--- src/rtl/mem_port_arbiter_if.sv ---
// mem_port_arbiter_if: fetch, load/store and memory-side signals of the shared memory port
interface mem_port_arbiter_if #(
  parameter int ADDR_W = 32,
  parameter int DATA_W = 32
);
  logic                flush;
  logic                if_req;
  logic [ADDR_W-1:0]   if_addr;
  logic [DATA_W-1:0]   if_rdata;
  logic                if_ack;
  logic                ls_req;
  logic                ls_we;
  logic [ADDR_W-1:0]   ls_addr;
  logic [DATA_W-1:0]   ls_wdata;
  logic [DATA_W/8-1:0] ls_wstrb;
  logic [DATA_W-1:0]   ls_rdata;
  logic                ls_ack;
  logic                mem_en;
  logic                mem_we;
  logic [ADDR_W-1:0]   mem_addr;
  logic [DATA_W-1:0]   mem_wdata;
  logic [DATA_W/8-1:0] mem_wstrb;
  logic [DATA_W-1:0]   mem_rdata;
  logic                mem_ready;
  logic                stall;
  modport master (
    input  flush, if_req, if_addr, ls_req, ls_we, ls_addr, ls_wdata, ls_wstrb, mem_rdata, mem_ready,
    output if_rdata, if_ack, ls_rdata, ls_ack, mem_en, mem_we, mem_addr, mem_wdata, mem_wstrb, stall
  );
  modport slave (
    output flush, if_req, if_addr, ls_req, ls_we, ls_addr, ls_wdata, ls_wstrb, mem_rdata, mem_ready,
    input  if_rdata, if_ack, ls_rdata, ls_ack, mem_en, mem_we, mem_addr, mem_wdata, mem_wstrb, stall
  );
endinterface

--- src/rtl/mem_port_arbiter.sv ---
// mem_port_arbiter: shares one memory port between fetch and load/store, LS priority with IF anti-starvation
module mem_port_arbiter #(
  parameter int ADDR_W     = 32,
  parameter int DATA_W     = 32,
  parameter int STARVE_MAX = 4
) (
  input logic clk,
  input logic rst,
  mem_port_arbiter_if.master bus
);
  localparam int SW = $clog2(STARVE_MAX + 1);
  localparam int BW = DATA_W / 8;
  typedef enum logic [1:0] {IDLE, WAIT, RESP} state_t;
  state_t            state_q, state_d;
  logic              owner_ls_q, owner_ls_d;
  logic              drop_q, drop_d;
  logic [SW-1:0]     starve_q, starve_d;
  logic              mem_en_q, mem_en_d;
  logic              mem_we_q, mem_we_d;
  logic [ADDR_W-1:0] mem_addr_q, mem_addr_d;
  logic [DATA_W-1:0] mem_wdata_q, mem_wdata_d;
  logic [BW-1:0]     mem_wstrb_q, mem_wstrb_d;
  logic [DATA_W-1:0] if_rdata_q, if_rdata_d;
  logic [DATA_W-1:0] ls_rdata_q, ls_rdata_d;
  logic              if_ack_q, if_ack_d;
  logic              ls_ack_q, ls_ack_d;
  logic              starved, grant_ls, grant_if, ls_store;
  assign starved  = starve_q == SW'(STARVE_MAX);
  assign grant_ls = bus.ls_req & ~(bus.if_req & starved & ~bus.flush);
  assign grant_if = ~grant_ls & bus.if_req & ~bus.flush;
  assign ls_store = grant_ls & bus.ls_we;
  always_comb begin
    state_d     = state_q;
    owner_ls_d  = owner_ls_q;
    drop_d      = drop_q;
    starve_d    = starve_q;
    mem_en_d    = 1'b0;
    mem_we_d    = mem_we_q;
    mem_addr_d  = mem_addr_q;
    mem_wdata_d = mem_wdata_q;
    mem_wstrb_d = mem_wstrb_q;
    if_rdata_d  = if_rdata_q;
    ls_rdata_d  = ls_rdata_q;
    if_ack_d    = 1'b0;
    ls_ack_d    = 1'b0;
    if (state_q == IDLE && (grant_ls | grant_if)) begin
      state_d     = WAIT;
      owner_ls_d  = grant_ls;
      mem_en_d    = 1'b1;
      mem_we_d    = ls_store;
      mem_addr_d  = grant_ls ? bus.ls_addr : bus.if_addr;
      mem_wdata_d = ls_store ? bus.ls_wdata : '0;
      mem_wstrb_d = ls_store ? bus.ls_wstrb : '0;
      starve_d    = (grant_ls & bus.if_req) ? (starved ? starve_q : starve_q + 1'b1) : '0;
    end else if (state_q == WAIT) begin
      // a flush on the completion edge itself must still suppress the fetch ack
      drop_d = drop_q | (~owner_ls_q & bus.flush);
      if (bus.mem_ready) begin
        state_d    = RESP;
        ls_ack_d   = owner_ls_q;
        if_ack_d   = ~owner_ls_q & ~drop_d;
        ls_rdata_d = owner_ls_q ? bus.mem_rdata : ls_rdata_q;
        if_rdata_d = if_ack_d ? bus.mem_rdata : if_rdata_q;
      end
    end else if (state_q == RESP) begin
      state_d = IDLE;
      drop_d  = 1'b0;
    end
  end
  always_ff @(posedge clk) begin
    if (!rst) begin
      state_q <= IDLE;
      {owner_ls_q, drop_q, starve_q, mem_en_q, mem_we_q, mem_addr_q, mem_wdata_q, mem_wstrb_q} <= '0;
      {if_rdata_q, ls_rdata_q, if_ack_q, ls_ack_q} <= '0;
    end else begin
      state_q     <= state_d;
      owner_ls_q  <= owner_ls_d;
      drop_q      <= drop_d;
      starve_q    <= starve_d;
      mem_en_q    <= mem_en_d;
      mem_we_q    <= mem_we_d;
      mem_addr_q  <= mem_addr_d;
      mem_wdata_q <= mem_wdata_d;
      mem_wstrb_q <= mem_wstrb_d;
      if_rdata_q  <= if_rdata_d;
      ls_rdata_q  <= ls_rdata_d;
      if_ack_q    <= if_ack_d;
      ls_ack_q    <= ls_ack_d;
    end
  end
  assign bus.mem_en    = mem_en_q;
  assign bus.mem_we    = mem_we_q;
  assign bus.mem_addr  = mem_addr_q;
  assign bus.mem_wdata = mem_wdata_q;
  assign bus.mem_wstrb = mem_wstrb_q;
  assign bus.if_rdata  = if_rdata_q;
  assign bus.ls_rdata  = ls_rdata_q;
  assign bus.if_ack    = if_ack_q;
  assign bus.ls_ack    = ls_ack_q;
  assign bus.stall     = (bus.if_req & ~if_ack_q & ~bus.flush) | (bus.ls_req & ~ls_ack_q);
endmodule
--- src/flat_wrapper.sv ---
// flat-port wrapper written by rule: the top's interface ports become plain ports
module mem_port_arbiter_flat 
#(
  parameter int ADDR_W     = 32,
  parameter int DATA_W     = 32,
  parameter int STARVE_MAX = 4
)
  (clk, rst, bus_flush, bus_if_req, bus_if_addr, bus_ls_req, bus_ls_we, bus_ls_addr, bus_ls_wdata, bus_ls_wstrb, bus_mem_rdata, bus_mem_ready, bus_if_rdata, bus_if_ack, bus_ls_rdata, bus_ls_ack, bus_mem_en, bus_mem_we, bus_mem_addr, bus_mem_wdata, bus_mem_wstrb, bus_stall);
  mem_port_arbiter_if #(.ADDR_W(ADDR_W), .DATA_W(DATA_W)) bus_i ();
  input logic clk;
  input logic rst;
  input wire logic [$bits(bus_i.flush)-1:0] bus_flush;
  input wire logic [$bits(bus_i.if_req)-1:0] bus_if_req;
  input wire logic [$bits(bus_i.if_addr)-1:0] bus_if_addr;
  input wire logic [$bits(bus_i.ls_req)-1:0] bus_ls_req;
  input wire logic [$bits(bus_i.ls_we)-1:0] bus_ls_we;
  input wire logic [$bits(bus_i.ls_addr)-1:0] bus_ls_addr;
  input wire logic [$bits(bus_i.ls_wdata)-1:0] bus_ls_wdata;
  input wire logic [$bits(bus_i.ls_wstrb)-1:0] bus_ls_wstrb;
  input wire logic [$bits(bus_i.mem_rdata)-1:0] bus_mem_rdata;
  input wire logic [$bits(bus_i.mem_ready)-1:0] bus_mem_ready;
  output wire logic [$bits(bus_i.if_rdata)-1:0] bus_if_rdata;
  output wire logic [$bits(bus_i.if_ack)-1:0] bus_if_ack;
  output wire logic [$bits(bus_i.ls_rdata)-1:0] bus_ls_rdata;
  output wire logic [$bits(bus_i.ls_ack)-1:0] bus_ls_ack;
  output wire logic [$bits(bus_i.mem_en)-1:0] bus_mem_en;
  output wire logic [$bits(bus_i.mem_we)-1:0] bus_mem_we;
  output wire logic [$bits(bus_i.mem_addr)-1:0] bus_mem_addr;
  output wire logic [$bits(bus_i.mem_wdata)-1:0] bus_mem_wdata;
  output wire logic [$bits(bus_i.mem_wstrb)-1:0] bus_mem_wstrb;
  output wire logic [$bits(bus_i.stall)-1:0] bus_stall;
  assign bus_i.flush = bus_flush;
  assign bus_i.if_req = bus_if_req;
  assign bus_i.if_addr = bus_if_addr;
  assign bus_i.ls_req = bus_ls_req;
  assign bus_i.ls_we = bus_ls_we;
  assign bus_i.ls_addr = bus_ls_addr;
  assign bus_i.ls_wdata = bus_ls_wdata;
  assign bus_i.ls_wstrb = bus_ls_wstrb;
  assign bus_i.mem_rdata = bus_mem_rdata;
  assign bus_i.mem_ready = bus_mem_ready;
  assign bus_if_rdata = bus_i.if_rdata;
  assign bus_if_ack = bus_i.if_ack;
  assign bus_ls_rdata = bus_i.ls_rdata;
  assign bus_ls_ack = bus_i.ls_ack;
  assign bus_mem_en = bus_i.mem_en;
  assign bus_mem_we = bus_i.mem_we;
  assign bus_mem_addr = bus_i.mem_addr;
  assign bus_mem_wdata = bus_i.mem_wdata;
  assign bus_mem_wstrb = bus_i.mem_wstrb;
  assign bus_stall = bus_i.stall;
  mem_port_arbiter #(.ADDR_W(ADDR_W), .DATA_W(DATA_W), .STARVE_MAX(STARVE_MAX)) u_core (.clk(clk), .rst(rst), .bus(bus_i));
endmodule
--- config.mk ---
export PLATFORM = asap7
export DESIGN_NAME = mem_port_arbiter_flat
export DESIGN_NICKNAME = d
export VERILOG_FILES = /design/src/rtl/mem_port_arbiter_if.sv /design/src/rtl/mem_port_arbiter.sv /design/src/flat_wrapper.sv
export SDC_FILE = /design/constraint.sdc
export NUM_CORES = 1
export LEC_CHECK = 0
export BUFFER_PORTS_ARGS = -buffer_cell BUFx2_ASAP7_75t_R
export CELL_PAD_IN_SITES_DETAIL_PLACEMENT = 0
export CELL_PAD_IN_SITES_GLOBAL_PLACEMENT = 2
export CORE_ASPECT_RATIO = 1.75
export CORE_MARGIN = 1.2
export CORE_UTILIZATION = 28
export CORNER = TC
export CTS_CLUSTER_SIZE = 28
export DETAILED_ROUTE_END_ITERATION = 6
export PLACE_DENSITY_LB_ADDON = 0.1
export SLEW_MARGIN = 20
export SYNTH_ARGS = -nofsm -noshare
export SYNTH_HDL_FRONTEND = slang
export SYNTH_SLANG_ARGS = --single-unit
--- constraint.sdc ---
# times in ps, capacitances in fF
create_clock -name clk -period 270 [get_ports clk]
set_clock_uncertainty 20 [all_clocks]
set_input_delay 54 -clock clk [delete_from_list [all_inputs] [get_ports clk]]
set_output_delay 54 -clock clk [all_outputs]
set_load 10 [all_outputs]
**Word-level counts from Yosys, hierarchy flattened**

Index checks and enable logic that the tools add are counted.

- Register bits after elaboration: 143
- Input port bits: 139
- Output and inout port bits: 137
- Logic and storage cells: 71

- $add $sub $neg: 1
- Equal/unequal tests: 6
- Mux-type cells: 12
- Bitwise logic cells: 26
- Reduce and logical (&&, ||, !) cells: 12

Operators with widths:

| operator | count |
|---|---|
| $mux 32 | 2 |
| $and 1x1->1 | 12 |
| $not 1->1 | 11 |
| $reduce_and 2->1 | 4 |
| $reduce_and 4->1 | 2 |
| $mux 2 | 3 |
| $mux 3 | 2 |
| $mux 1 | 4 |
| $mux 4 | 1 |
| $ne 2x2->1 const B | 2 |
| $reduce_or 4->1 | 1 |
| $add 3x1->3 const B | 1 |
| $eq 3x3->1 const B | 1 |
| $ne 3x2->1 const B | 1 |
| $or 1x1->1 | 3 |
| $reduce_bool 3->1 | 1 |
| $eq 2x1->1 const B | 1 |
| $eq 2x2->1 const B | 1 |
| $logic_not 2->1 | 1 |
| $reduce_bool 2->1 | 1 |
| $reduce_or 2->1 | 1 |
| $logic_and 1x1->1 | 1 |

**Depth between registers and ports, before layout**

Gate-level depths: netlist (run 1).

- Depth in word-level cells: 12
- Gate-level depth with buffers: 6
- Depth with buffers taken out: 4

**Worst setup path before layout (run 1)**

No wires, ideal clock.

- Kind: input to output
- From: input port bus_ls_req
- To: output port bus_stall
- Data arrival time: 198.1 ps
- Data required time: 196.0 ps
- Slack: -2.1 ps
- Cell stages on the path: 3
- Path buffers: 2
- Path through: BUFx2 BUFx2 AO32x1

- Cells in the longest elaborated chain, start to end: 2

RTL lines:

| element | line | RTL |
|---|---|---|
| start: declaration | flat_wrapper.sv:15 | `input wire logic [$bits(bus_i.ls_req)-1:0] bus_ls_req;` |
| $and 1x1->1 | mem_port_arbiter.sv:100 | `assign bus.stall = (bus.if_req & ~if_ack_q & ~bus.flush) \| (bus.ls_req & ~ls_ack_q);` |
| $or 1x1->1 | mem_port_arbiter.sv:100 |  |
| end: declaration | flat_wrapper.sv:31 | `output wire logic [$bits(bus_i.stall)-1:0] bus_stall;` |

Every way passes these cells.

**Worst setup path after layout (run 1)**

- From: register u_core.ls_ack_q, in the netlist u_core.bus.ls_ack
- To: output port bus_stall

- Cells in the longest elaborated chain, start to end: 3

RTL lines:

| element | line | RTL |
|---|---|---|
| start: declaration | mem_port_arbiter.sv:26 | `logic ls_ack_q, ls_ack_d;` |
| start signal: assignment | mem_port_arbiter.sv:88 | `ls_ack_q <= ls_ack_d;` |
| $not 1->1 | mem_port_arbiter.sv:100 |  |
| $and 1x1->1 | mem_port_arbiter.sv:100 |  |
| $or 1x1->1 | mem_port_arbiter.sv:100 |  |

Every way passes these cells.

==> results of run 1 <==
==> worst reg2reg max path, stage delays in order, from the launching register on <==
cell and delay (ps):
DFFHQNx1 62, NAND2x2 24, BUFx6f 28, OR5x1 48, OA211x2 37, OAI22x1 15
BUFx3 20
==> cells in the final DEF (no fill, tap or decap), types with 2 or more instances in the layout <==
cell type     netlist  routed
INVx3               1       3
OR5x1              33      33
OR2x2               2       2
DFFHQNx1          143     143
BUFx4f              5       2
OR3x1               3       3
AND3x1              2       2
OAI21x1             2       2
BUFx3               9      68
INVx6               0       2
BUFx24              0       2
INVx5               0       3
AO32x1             37      36
OA21x2              7       7
NOR2x1              3       3
BUFx16f             0      16
NAND2x1           131     131
AO21x1              3       3
OAI22x1            32      32
CKINVDCx5p33        0       3
AND2x2              3       3
BUFx2              45     395
INVx1             178     178
OA211x2            97      97
AND5x1              3       3
BUFx6f              6      24
==> path summary, 6_finish.rpt <==
kind                                                          start                                   end  slack, ps  cells past startpoint
worst max-delay path                   u_core.bus.ls_ack$_SDFF_PP0_                             bus_stall         -1                      2
worst min register to register  u_core.bus.mem_addr[1]$_SDFFE_PN0P_   u_core.bus.mem_addr[1]$_SDFFE_PN0P_         32                      1
worst min-delay path                               bus_mem_rdata[0]   u_core.bus.ls_rdata[0]$_SDFFE_PN0P_          4                      3
worst max register to register      u_core.starve_q[0]$_SDFFE_PN0P_  u_core.bus.mem_addr[14]$_SDFFE_PN0P_          3                      6
==> where the power goes <==
| part | total (mW) | switching (mW) | internal, mW |
|---|---|---|---|
| sequential | 0.700 | 0.0199 | 0.680 |
| combinational | 0.404 | 0.240 | 0.164 |
| clock | 0.866 | 0.323 | 0.543 |
==> cell type report <==
type / instances / area (sq um)
sequential: 143 / 41.70
inverter: 180 / 7.917
timing repair buffer: 487 / 38.24
clock inverter: 10 / 1.648
fill: 1777 / 191.6
multi-input combinational: 364 / 39.23
clock buffer: 22 / 6.619
tap: 178 / 5.190
==> flip-flops by register name, indices dropped and copies added (netlist names) <==
name                  count
u_core.state_q            2
u_core.owner_ls_q         1
u_core.bus.if_ack         1
u_core.drop_q             1
u_core.bus.mem_addr      32
u_core.bus.if_rdata      32
u_core.bus.mem_we         1
u_core.bus.ls_ack         1
u_core.bus.mem_wstrb      4
u_core.starve_q           3
u_core.bus.mem_en         1
u_core.bus.mem_wdata     32
u_core.bus.ls_rdata      32
==> cell families (layout without fill, tap and decap cells) <==
logic type / count (synthesis) / after routing
compound gates: 181 / 181
buf+inv: 245 / 699
flops: 143 / 143
simple gates: 183 / 183
==> cell usage after synthesis (all sizes together) <==
cell type | n | area, sq um
INV | 180 | 7.917
DFFHQN | 143 | 41.70
NAND2 | 132 | 11.61
OA211 | 97 | 11.31
BUF | 65 | 5.526
AO32 | 37 | 4.316
OR5 | 33 | 3.849
OAI22 | 32 | 4.666
OA21 | 7 | 0.7144
AND2 | 3 | 0.2624
AND5 | 3 | 0.3499
AO21 | 3 | 0.2624
NOR2 | 3 | 0.2624
OR3 | 3 | 0.2624
AND3 | 2 | 0.1750
OAI21 | 2 | 0.2333
OR2 | 2 | 0.1750
AND4 | 1 | 0.1166
AO22 | 1 | 0.1312
AOI221 | 1 | 0.2041
OA31 | 1 | 0.2187
OR4 | 1 | 0.1021
==> metal layers <==
layer  up-vias  wire, um  share of wire [%]
M6           0         0                  0
M2        4430      1123                 40
M4         119       288                 10
M3         462      1302                 46
M7           -         0                  0
M1        3409         -                  -
M5           0       119                4.2
==> what timing repair did <==
item,in CTS,in global routing
endpoints found under the setup margin,2,58
hold buffers,170,1
resized for setup,4,55
gates cloned,0,1
hold endpoints to repair,134,1
setup buffers,0,2
pin swaps,1,5
==> through the flow <==
step	power [mW]	utilization [%]	cells	setup TNS [ps]
floorplan	0.9686	-	752	0
global route	2.023	42.31	1384	-46.02
detailed placement	1.069	35.72	1179	-64.22
finish	1.970	42.31	1384	-1.487
CTS	1.979	41.97	1381	-4.241
global placement	1.069	35.72	1179	-39.27
==> results.md, run 1 <==
- Syn Inst Count: 752
- Final min period: 271.5 ps
- GR Util M4: 4.008%
- Placed cell areas: 118.7 sq um
- Design Area, Final: 140.6 sq um
- Clock buffer depth: 2
- Pre-CTS worst setup slack: -6.389 ps
- Nets: 1332
- Compound-Gate Fraction of Synth Area: 23.38%
- Worst setup margin: -1.487 ps
- N_diodes: 0
- Clk sinks: 143
- Starting density of the core: 28.41%
- Simple-gate share of the synthesized area: 18.19%
- Hold slack: 4.178 ps
- Rows: 89
- Grt ovf: 0
- Avg Vias per Cell: 6.084
- Slew Viols, Final: 0
- Crit Path Category: flop to primary output
- Fraction of layout cells with a size suffix above 1: 52.57%
- Setup Viol. Count Final: 1
- Distinct cells, synth: 28
- Largest net degree at the start of global routing: 69
- Max_cap viols: 0
- TritonCTS clock tree: built
- RSZ-0062 raised after global routing: yes
- Drt drc: 0
- Fin. Hold Viols: 0
- Final ANT Viol Nets: 0
- Run status: finished, violations left
- # port buffers: 275
- Crit path buffers/inverters: 1
- Tightest Hold Check Type: input port to flop
- Slew HR: 61.34%
- Die X: 16.28 um
- Skew-Pair Late Insertion Delay: 78 ps
- Htree depth: 4
- Grt M2 use: 17.08%
- Routed vias: 8420
- Vias in the first global route: 8140
- Xor and xnor area share after synthesis: 0%
- GRT busiest layer: M2
- CP top delay family: flip-flops
- Yosys Warn Count: 1
- Failing checks: setup timing
- Inserted Clock Buffers: 17
- First-pass GRT wire length: 4322 um
- Setup crit start kind: flop
- Part of the cycle the worst path needs: 100.6%
- WL/cell: 2.048 um
- Full die area: 434.4 sq um
- Syn_area_per_cell: 0.1255 sq um
- Setup crit end kind: primary output
- Area Overhead vs Synth: 48.95%
- Chip height: 26.69 um
- DPL Wire Length: 2077 um
- #FFs+latches synth: 143
- Initial drt markers: 168
- F_max: 3.683 GHz
- Crit Path Max Fanout: 2
- Routability Congestion: 0.5445
- P per Cell Area: 14010 nW/um^2
- CP max stage cell: DFFHQNx1
- Core ar.: 332.2 sq um
- Critical-path cell list: AO32x2 -> BUFx6f
- Pleak: 134.0 nW
- Synthesized area: 94.36 sq um
- Largest family of logic cells by synthesized area: compound AO/OA/AOI/OAI gates
- Syn nets: 891
- Post-synthesis adder-cell area fraction: 0%
- Worst-Margin Slew: 123.7 ps
- Ports: 276
- DRT Pass-1 Iters: 4
- Worst EP required: 196 ps
- Reg clk slew, reported paths: 15 ps
- Critical Path AT: 197 ps
- Overall routing resource usage: 7.899%
- Peak supply drop: 4.951 mV
- Root Buffer: BUFx8
- GR Util M3: 15.14%
- Largest stage delay, worst path: 52 ps
- Seq/Total Area, Yosys: 44.19%
- Drt total wl: 2834 um
Note: power is estimated with default switching activity, not from simulation.
==> run 2: changes to the inputs <==
--- a/config.mk
+++ b/config.mk
@@ -12,6 +12,7 @@
 export CORE_MARGIN = 1.2
 export CORE_UTILIZATION = 28
 export CORNER = TC
+export CTS_BUF_LIST = BUFx16f_ASAP7_75t_R
 export CTS_CLUSTER_SIZE = 28
 export DETAILED_ROUTE_END_ITERATION = 6
 export PLACE_DENSITY_LB_ADDON = 0.1
==> results.md, run 2 (synthesis results as in run 1) <==
- Crit Path Category: flop to flop
- Pleak: 120.4 nW (-10%)
- Area Overhead vs Synth: 36.94%
- CP max stage cell: OR5x1
- Commonest non-fill, non-tap cell in the layout: BUFx2
- Setup Viol. Count Final: 0 (-1)
- Routability Congestion: 0.5445 (unchanged)
- DPL Wire Length: 2077 um (unchanged)
- Core ar.: 332.2 sq um (unchanged)
- Nets: 1195 (-10%)
- Rows: 89 (unchanged)
- # port buffers: 275 (unchanged)
- Largest net degree at the start of global routing: 69 (unchanged)
- Root Buffer: BUFx16f
- M3 wire length: 1236 um (-5.1%)
- Fin. Hold Viols: 0 (unchanged)
- CP most frequent cell: NAND2x1
- Worst setup margin: 4.140 ps (+5.628 ps)
- Hold EP: u_core.bus.ls_rdata[0]$_SDFFE_PN0P_
- Placed insts: 1179 (unchanged)
- Grt ovf: 0 (unchanged)
- Tightest Hold Check Type: input port to flop
- RSZ-0062 raised after global routing: no
- Final min period: 265.9 ps (-5.628 ps)
- Routed vias: 7771 (-7.7%)
- Finished Layout Cells: 1247 (-9.9%)
- Critical-path cell list: NAND2x1 -> OR5x1 -> BUFx6f -> NAND2x1 -> OA211x2
- Drt total wl: 2777 um (-2.0%)
- Full die area: 434.4 sq um (unchanged)
- Fraction of layout cells with a size suffix above 1: 46.49% (-6.1 points)
- Worst EP required: 295 ps (+99 ps)
- Part of the cycle the worst path needs: 98.47% (-2.1 points)
- First-pass GRT wire length: 4155 um (-3.9%)
- Clk sinks: 143 (unchanged)
- Placed cell areas: 118.7 sq um (unchanged)
- Pre-CTS worst setup slack: -6.389 ps (unchanged)
- Drt drc: 0 (unchanged)
- Clock buffer depth: 2 (unchanged)
- Die X: 16.28 um (unchanged)
- Crit Path Max Fanout: 36 (+34)
- Critical Path Start: u_core.state_q[1]$_SDFFE_PP0P_
- Peak supply drop: 5.453 mV (+10%)
- Critical Path AT: 291 ps (+93 ps)
- Max_cap viols: 0 (unchanged)
- Most frequent cells in the layout: BUFx2 (310), INVx1 (178), DFFHQNx1 (143), NAND2x1 (131), OA211x2 (97)
- Reg2Reg Launch Point: u_core.state_q[1]$_SDFFE_PP0P_
- Crit path buffers/inverters: 1 (unchanged)
- Chip height: 26.69 um (unchanged)
- WL/cell: 2.227 um (+8.8%)
- Setup crit start kind: flop
- Reg2reg setup slack: 4 ps (+2 ps)
- Worst-Margin Slew: 123.1 ps (-0.6259 ps)
- Slew Viols, Final: 0 (unchanged)
- Avg Vias per Cell: 6.232 (+2.4%)
- Largest stage delay, worst path: 59 ps (+6 ps)
- Slew HR: 61.54% (+0.20 points)
- Hold path start: bus_mem_rdata[0]
- DRT Pass-1 Iters: 4 (unchanged)
- Inserted Clock Buffers: 17 (unchanged)
- Run status: completed
- TritonCTS clock tree: built
- Ports: 276 (unchanged)
- Design Area, Final: 129.2 sq um (-8.1%)
- Skew-Pair Late Insertion Delay: 60 ps (-18 ps)
- M2 WL: 1096 um (-2.4%)
- P per Cell Area: 14590 nW/um^2 (+4.1%)
- Setup crit end kind: flop
- F_max: 3.761 GHz (+2.1%)
- Overall routing resource usage: 7.685% (-0.21 points)
- M4 routed WL: 308 um (+6.9%)
- CP top delay family: simple AND/OR/NAND/NOR gates
- Reg clk slew, reported paths: 15 ps (about the same)
- N_diodes: 0 (unchanged)
- R2R Path End: u_core.bus.if_rdata[15]$_SDFFE_PN0P_
- Starting density of the core: 28.41% (unchanged)
- Hold Path Depth: 2 (-1)
- Fin util: 38.90% (-3.4 points)
- Vias in the first global route: 7441 (-8.6%)
- Htree depth: 4 (unchanged)
- R2R cell count: 5 (-1)
- Final ANT Viol Nets: 0 (unchanged)
- Initial drt markers: 147 (-13%)
-- run 2: worst max-delay path by stage --
stage                                           end  slack, ps  cells past startpoint
6_report       u_core.bus.if_rdata[15]$_SDFFE_PN0P_          4                      5
4_1_cts                                   bus_stall          2                      2
2_1_floorplan   u_core.bus.if_rdata[5]$_SDFFE_PN0P_          5                      6
5_1_grt        u_core.bus.if_rdata[14]$_SDFFE_PN0P_        0.7                      5
3_3_place_gp   u_core.bus.if_rdata[18]$_SDFFE_PN0P_         -5                      6
3_5_place_dp   u_core.bus.if_rdata[19]$_SDFFE_PN0P_         -6                      6
-- run 2: stage by stage --
stage / total power [mW] / setup TNS (ps) / hold slack [ps]
floorplan: 0.9686 / 0 / 30.74
global placement: 1.069 / -39.27 / 31.95
detailed placement: 1.069 / -64.22 / 32.11
CTS: 1.904 / 0 / 2.193
global route: 1.937 / 0 / 2.993
finish: 1.886 / 0 / 5.324
-- run 2: where the power goes --
part | leakage [nW] | internal [mW] | switching, mW
Combinational | 77.6 | 0.129 | 0.228
Clock | 11.1 | 0.505 | 0.322
Sequential | 31.7 | 0.681 | 0.0200
-- run 2: layout make-up --
cell class / instances / area, sq um
clock buffers: 19 / 6.094
flip-flops and latches: 143 / 41.70
fillers: 1748 / 203.0
inverters: 180 / 7.917
well taps: 178 / 5.190
repair buffers: 350 / 27.26
multi-input cells: 364 / 39.23
clock inverters: 13 / 1.823
-- run 2: layer usage --
layer  vias to the layer above  track usage (%)  part of all wire (%)
M7                           -                0                     0
M3                         413            14.24                    45
M6                           0                0                     0
M5                           0            2.912                   4.9
M1                        3135                -                     -
M2                        4106            16.28                    39
M4                         117            4.425                    11
-- run 2: timing repair --
item	in CTS	in global routing
endpoints found under the setup margin	0	1
hold endpoints to repair	36	0
hold buffers	36	0
resized for setup	0	1
setup buffers	0	0
==> run 3: changes to the inputs <==
--- a/config.mk
+++ b/config.mk
@@ -16,6 +16,7 @@
 export CTS_CLUSTER_SIZE = 28
 export DETAILED_ROUTE_END_ITERATION = 6
 export PLACE_DENSITY_LB_ADDON = 0.1
+export SETUP_SLACK_MARGIN = 20.0
 export SLEW_MARGIN = 20
 export SYNTH_ARGS = -nofsm -noshare
 export SYNTH_HDL_FRONTEND = slang
==> results.md, run 3 (synthesis results as in run 1) <==
- Clock buffer depth: 2 (unchanged)
- Initial drt markers: 139 (-5.4%)
- TritonCTS clock tree: built
- Chip height: 26.69 um (unchanged)
- Fin. Hold Viols: 0 (unchanged)
- # port buffers: 275 (unchanged)
- Routed vias: 7939 (+2.2%)
- Peak supply drop: 5.560 mV (+2.0%)
- Placed insts: 1180 (+0.085%)
- Full die area: 434.4 sq um (unchanged)
- Crit Path Max Fanout: 18 (-50%)
- Run status: completed
- Starting density of the core: 28.41% (unchanged)
- Grt ovf: 0 (unchanged)
- Most frequent cells in the layout: BUFx2 (257), INVx1 (178), DFFHQNx1 (143), NAND2x1 (130), OA211x2 (97)
- Root Buffer: BUFx16f
- Setup crit start kind: flop
- Pleak: 129.0 nW (+7.2%)
- DRT Pass-1 Iters: 4 (unchanged)
- Drt total wl: 2840 um (+2.3%)
- Tightest Hold Check Type: input port to flop
- Multi-input combinational cell area: 39.31 sq um (+0.19%)
- Slew HR: 59.41% (-2.1 points)
- Htree depth: 4 (unchanged)
- Crit path buffers/inverters: 2 (+1)
- Reg clk slew, reported paths: 12 ps (-3 ps)
- Inserted Clock Buffers: 17 (unchanged)
- Crit Path Category: flop to flop
- Setup TNS: 0 ps (unchanged)
- Reg area: 41.70 sq um (unchanged)
- First-pass GRT wire length: 4179 um (+0.58%)
- Avg Vias per Cell: 6.306 (+1.2%)
- Routability Congestion: 0.5347 (-1.8%)
- Finished Layout Cells: 1259 (+0.96%)
- Die X: 16.28 um (unchanged)
- Overall routing resource usage: 7.725% (+0.040 points)
- Setup Viol. Count Final: 0 (unchanged)
- Skew-Pair Late Insertion Delay: 62 ps (+2 ps)
- Vias in the first global route: 7545 (+1.4%)
- Clk sinks: 143 (unchanged)
- P per Cell Area: 14270 nW/um^2 (-2.2%)
- Fill count: 1738 (-0.57%)
- CP most frequent cell: NAND2x1
- Rows: 89 (unchanged)
- Largest stage delay, worst path: 56 ps (-3 ps)
- Commonest non-fill, non-tap cell in the layout: BUFx2
- Area Overhead vs Synth: 39.46%
- Critical-path cell list: NAND2x1 -> OR5x1 -> BUFx6f -> BUFx12f -> NAND2x1 -> OA211x2
- Hold slack: 6.310 ps (+0.9862 ps)
- Placed cell areas: 118.8 sq um (+0.12%)
- Drt drc: 0 (unchanged)
- Part of the cycle the worst path needs: 93.71% (-4.8 points)
- Final ANT Viol Nets: 0 (unchanged)
- Fraction of layout cells with a size suffix above 1: 47.27% (+0.78 points)
- Design Area, Final: 131.6 sq um (+1.8%)
- Nets: 1208 (+1.1%)
- Final min period: 253.0 ps (-12.85 ps)
- RSZ-0062 raised after global routing: yes
- CP max stage cell: DFFHQNx1
- Slew Viols, Final: 0 (unchanged)
- CP top delay family: simple AND/OR/NAND/NOR gates
- Max_cap viols: 0 (unchanged)
- Critical Path AT: 279 ps (-12 ps)
- DPL Wire Length: 2060 um (-0.81%)
- Largest net degree at the start of global routing: 68 (-1.4%)
- Worst-Margin Slew: 129.9 ps (+6.827 ps)
- Total power: 1.879 mW (-0.37%)
- Worst EP required: 296 ps (about the same)
- N_diodes: 0 (unchanged)
- F_max: 3.952 GHz (+5.1%)
- Core ar.: 332.2 sq um (unchanged)
- Setup crit end kind: flop
- WL/cell: 2.256 um (+1.3%)
- Ports: 276 (unchanged)
-- run 3: timing repair --
item                                    in CTS  in global routing
resized for setup                           18                 63
endpoints found under the hold margin       36                  0
endpoints found under the setup margin     131                160
setup buffers                                3                  3
gates cloned                                 1                  5
pin swaps                                    1                  5
hold buffers                                36                  0
-- run 3: final cells by class --
type,instances,share of cell area (%)
Inverter,180,6.016
Timing Repair Buffer,363,23.10
Tap cell,178,3.944
Multi-Input combinational cell,364,29.87
Sequential cell,143,31.69
Clock inverter,12,0.7534
Clock buffer,19,4.631
-- run 3: worst paths after layout --
kind,startpoint,to,slack [ps],cells after the start
worst max-delay path,u_core.state_q[1]$_SDFFE_PP0P_,u_core.bus.if_rdata[30]$_SDFFE_PN0P_,17,6
worst min-delay path,bus_mem_rdata[29],u_core.bus.ls_rdata[29]$_SDFFE_PN0P_,6,2
worst max register to register,u_core.state_q[1]$_SDFFE_PP0P_,u_core.bus.if_rdata[30]$_SDFFE_PN0P_,17,6
worst min register to register,u_core.bus.mem_addr[4]$_SDFFE_PN0P_,u_core.bus.mem_addr[4]$_SDFFE_PN0P_,32,1
-- run 3: metrics by stage --
step	utilization, %	worst slack, ps
floorplan	-	10.27
global placement	35.77	2.076
detailed placement	35.77	0.4284
CTS	38.97	14.22
global route	39.62	8.696
finish	39.62	16.99
-- run 3: layer usage --
| metal | track usage, % | up-vias | part of all wire, % | routed length (um) |
|---|---|---|---|---|
| M6 | 0 | 0 | 0 | 0 |
| M7 | 0 | - | 0 | 0 |
| M2 | 15.69 | 4150 | 38 | 1075 |
| M5 | 2.940 | 0 | 5.1 | 145 |
| M1 | - | 3160 | - | - |
| M4 | 4.388 | 119 | 11 | 316 |
| M3 | 14.92 | 510 | 46 | 1302 |
-- run 3: power breakdown --
group          leakage (nW)  switching [mW]  internal (mW)
clock                  10.8           0.304          0.499
sequential             31.7          0.0197          0.682
combinational          86.5           0.232          0.143
